### config.mk
export PLATFORM = ihp-sg13g2
export DESIGN_NAME = chord_player
export DESIGN_NICKNAME = d
export VERILOG_FILES = /design/src/rtl/chord_player.sv
export SDC_FILE = /design/constraint.sdc
export NUM_CORES = 1
export LEC_CHECK = 0
export ABC_AREA = 1
export BUFFER_PORTS_ARGS = -buffer_cell sg13g2_buf_2
export CAP_MARGIN = 20
export CORE_MARGIN = 20
export CORE_UTILIZATION = 30
export DETAILED_ROUTE_END_ITERATION = 6
export GPL_ROUTABILITY_DRIVEN = 0
export GPL_TIMING_DRIVEN = 0
export SYNTH_ARGS = -nofsm -noshare
export SYNTH_HDL_FRONTEND = slang
export SYNTH_SLANG_ARGS = --single-unit
### constraint.sdc
create_clock -name clk -period 2.65 [get_ports clk]
set_input_delay 0.1325 -clock clk [delete_from_list [all_inputs] [get_ports clk]]
set_output_delay 0.1325 -clock clk [all_outputs]
set_load 0.01 [all_outputs]
### src/rtl/chord_player.sv
// chord_player: latches three-voice chords, counts voice durations down on beat, reports chord completion
module chord_player #(
  parameter int NOTE_WIDTH = 6,
  parameter int DURATION_WIDTH = 6,
  parameter int VOICES = 3
) (
  input  logic clk,
  input  logic reset,
  input  logic play,
  input  logic beat,
  input  logic new_note,
  input  logic [VOICES*NOTE_WIDTH-1:0] notes_in,
  input  logic [VOICES*DURATION_WIDTH-1:0] durations_in,
  output logic [VOICES*NOTE_WIDTH-1:0] voice_note,
  output logic [VOICES-1:0] voice_active,
  output logic [VOICES-1:0] voice_load,
  output logic note_done
);
  typedef enum logic {IDLE, PLAYING} state_t;
  state_t state, state_nx;
  logic [NOTE_WIDTH-1:0] note_r [VOICES];
  logic [DURATION_WIDTH-1:0] cnt [VOICES];
  logic [VOICES-1:0] cnt_nz, load_mask;
  logic all_zero, done_nx, tick;
  for (genvar v = 0; v < VOICES; v++) begin : g_voice
    assign cnt_nz[v] = cnt[v] != '0;
    assign voice_active[v] = cnt_nz[v] && note_r[v] != '0;
    assign voice_note[v*NOTE_WIDTH +: NOTE_WIDTH] = voice_active[v] ? note_r[v] : '0;
    assign load_mask[v] = notes_in[v*NOTE_WIDTH +: NOTE_WIDTH] != '0
                       && durations_in[v*DURATION_WIDTH +: DURATION_WIDTH] != '0;
  end
  always_comb begin
    all_zero = ~|cnt_nz;
    state_nx = new_note ? PLAYING : (state == PLAYING && all_zero) ? IDLE : state;
    done_nx = !new_note && state == PLAYING && all_zero;
    tick = beat && play && !new_note && state == PLAYING;
  end
  always_ff @(posedge clk) begin
    if (reset) begin
      state <= IDLE;
      note_done <= 1'b0;
      voice_load <= '0;
      for (int i = 0; i < VOICES; i++) begin
        note_r[i] <= '0;
        cnt[i] <= '0;
      end
    end else begin
      state <= state_nx;
      note_done <= done_nx;
      voice_load <= new_note ? load_mask : '0;
      for (int i = 0; i < VOICES; i++) begin
        if (new_note) begin
          note_r[i] <= notes_in[i*NOTE_WIDTH +: NOTE_WIDTH];
          cnt[i] <= durations_in[i*DURATION_WIDTH +: DURATION_WIDTH];
        end else if (tick && cnt_nz[i]) begin
          cnt[i] <= cnt[i] - 1'b1;
        end
      end
    end
  end
endmodule

==> run metrics <==
total global routing overflow=0; outcome=finished clean; Worst Max-Slew Pin Slew=0.282 ns; CTS Buffer Depth=2; post-synth top area share=49.4%; Critical Path Sink Type=output pin; clk sinks=41; post-layout minimum cycle time=1.43 ns; core box area=0.0132 mm²; Max Cap Violations=0; share of cells above drive strength 1=21.4%; post_cts resized=0; crit path DAT=1.30 ns; Pins Over Slew Limit=0; Top Family by Delay on Critical Path=simple AND/OR/NAND/NOR gates; initial antenna violation count=0; syn_area_per_cell=14.1 µm²; final hold vios=0; Syn Inst Count=288; Pre-antenna DRT Iters=4; critical path startpoint category=register; number of port buffers=65; top-count cell post-synth=nand2_1; I/O Pins=66; slowest stage delay, CP=0.28 ns; cell taking the most area after synthesis=dfrbpq_1; WL/cell=21.3 µm; R2R depth=8; die area=0.0245 mm²; crit path max fanout=7; fmax=0.701 GHz; Initial DRC Count=61; largest cells by area after synthesis=dfrbpq_1 (49%), o21ai_1 (8.9%), nand2_1 (7.9%); dpl hpwl=7350 µm; Worst EP required=2.52 ns; sequential fraction of the synthesis area=49.4%; endpoints failing setup=0; Critical path buffers and inverters=2; largest net degree at the start of global routing=9; Total Routing Usage GR=5.19%; remaining antenna violation count=0; Netlist Area Pre-Place=0.00407 mm²; Via Count=2146; max-fanout violation count=0; drt drc=0; TritonCTS clock tree=built; Hold Buf Count CTS=0; total CTS buffers=9; post-CTS setup buffers=0; maximum vdd drop=3.50 mV; clock skew=0.00526 ns; setup_tns=0 ns; Top FF cell, synth=dfrbpq_1; Antenna Cells=0; Total Wirelength=8870 µm; leakage dissipation=516 nW; HP Class=in -> reg; CP Class=reg -> out; Initial Util=30.9%; total power=1.35 mW; row count=30; H-tree depth=3; Synth Register Bits=41; P&R area growth vs syn=27.0%; nets=452; Final Cycle Share=53.9%; CP cell instances=nor3_2 > nand4_1 > inv_1 > a21oi_1 > buf_2; Slowest-stage cell, CP=nand4_1; global-route wire length before repair=13800 µm; Cell Pwr Density=261 mW/mm²; YS warnings=1; WP depth=5; Vias per Instance=5.16; DIE WIDTH=156 µm; number of global-route vias before repair=2235; relative slew slack=88.8%; CTS Root Cell=buf_4; Synth cell types=26; Die Y-Extent=156 µm; well tap count=0; clock slew seen by the registers of the worst setup and hold paths=0.04 ns; RSZ-0062 raised after global routing=no; synth cell count leaders=nand2_1 (44), nor2_1 (43), dfrbpq_1 (41), inv_1 (41), o21ai_1 (40); Clock Latency Late Sink=0.23 ns; worst hold path depth=3
path summary, 6_finish.rpt:
kind / startpoint / endpoint / slack (ns)
worst max register to register: cnt[0][0] / cnt[0][5] / 1.23
worst max-delay path: cnt[1][0] / voice_active[1] / 1.22
worst min register to register: cnt[1][4] / cnt[1][4] / 0.30
worst min-delay path: notes_in[9] / note_r[0][9] / 0.07
where the power goes:
| part | switching, mW | internal, mW |
|---|---|---|
| Sequential | 0.0177 | 0.880 |
| Clock | 0.147 | 0.133 |
| Combinational | 0.102 | 0.0690 |
layout by cell type, fill, tap and decap left out, types with 2 or more instances in the layout:
cell,instances
a21oi_1,20
a221oi_1,3
buf_1,10
buf_2,67
buf_4,9
dfrbpq_1,41
inv_1,48
inv_2,2
nand2_1,44
nand2b_1,2
nand3_1,11
nand4_1,2
nor2_1,43
nor2_2,6
nor3_2,3
nor4_1,10
o21ai_1,40
tiehi,41
xnor2_1,5
xor2_1,2
state kept, by name (all words and copies together), names as in the netlist:
name        count
cnt            18
note_done       1
note_r         18
state           1
voice_load      3
routing by layer:
metal | vias up | track usage, % | wire length [µm]
Metal2 | 937 | 13.7 | 4940
Metal4 | 0 | 0 | 155
Metal5 | - | 0 | 0
Metal3 | 27 | 7.80 | 3770
Metal1 | 1182 | - | -
area by class of cell:
| cell class | instances | area [µm²] |
|---|---|---|
| clock inverters | 7 | 38.1 |
| plain buffers | 6 | 63.5 |
| repair buffers | 72 | 640 |
| multi-input cells | 197 | 1750 |
| clock buffers | 9 | 131 |
| fillers | 872 | 8010 |
| flip-flops and latches | 41 | 2010 |
| inverters | 43 | 238 |
| tie cells | 41 | 298 |
cells by family (layout without fill, tap and decap cells):
kind of cell | Yosys count | count (layout) | synth area share, %
DFF | 41 | 41 | 49.4
xor gates and xnor gates | 7 | 7 | 2.50
buffers and inverters | 49 | 137 | 7.41
and+or+nand+nor | 125 | 125 | 25.5
AOI/OAI and AO/OA | 65 | 65 | 15.0
other | 1 | 41 | 0.178
worst reg2reg max path, stage by stage (launching register included):
cell and delay, ns:
dfrbpq_1 0.23, nor3_2 0.17, nand4_1 0.23, nand2_1 0.13, buf_2 0.11, buf_1 0.15, nand2_1 0.10, a21o_1 0.13
o21ai_1 0.04
per-stage QoR:
step                hold WS [ns]  util [%]  std cells  setup slack [ns]  instance area (µm²)
finish                    0.0705      39.2        416              1.22                 5170
global route              0.0472      39.2        416              1.07                 5170
CTS                       0.0540      39.2        416              1.17                 5170
detailed placement         0.285      37.9        400              1.25                 5000
global placement           0.280      37.5        393              1.24                 4950
floorplan                  0.232         -        328              1.52                 4360
No activity file was read; power rests on OpenSTA's default activity.
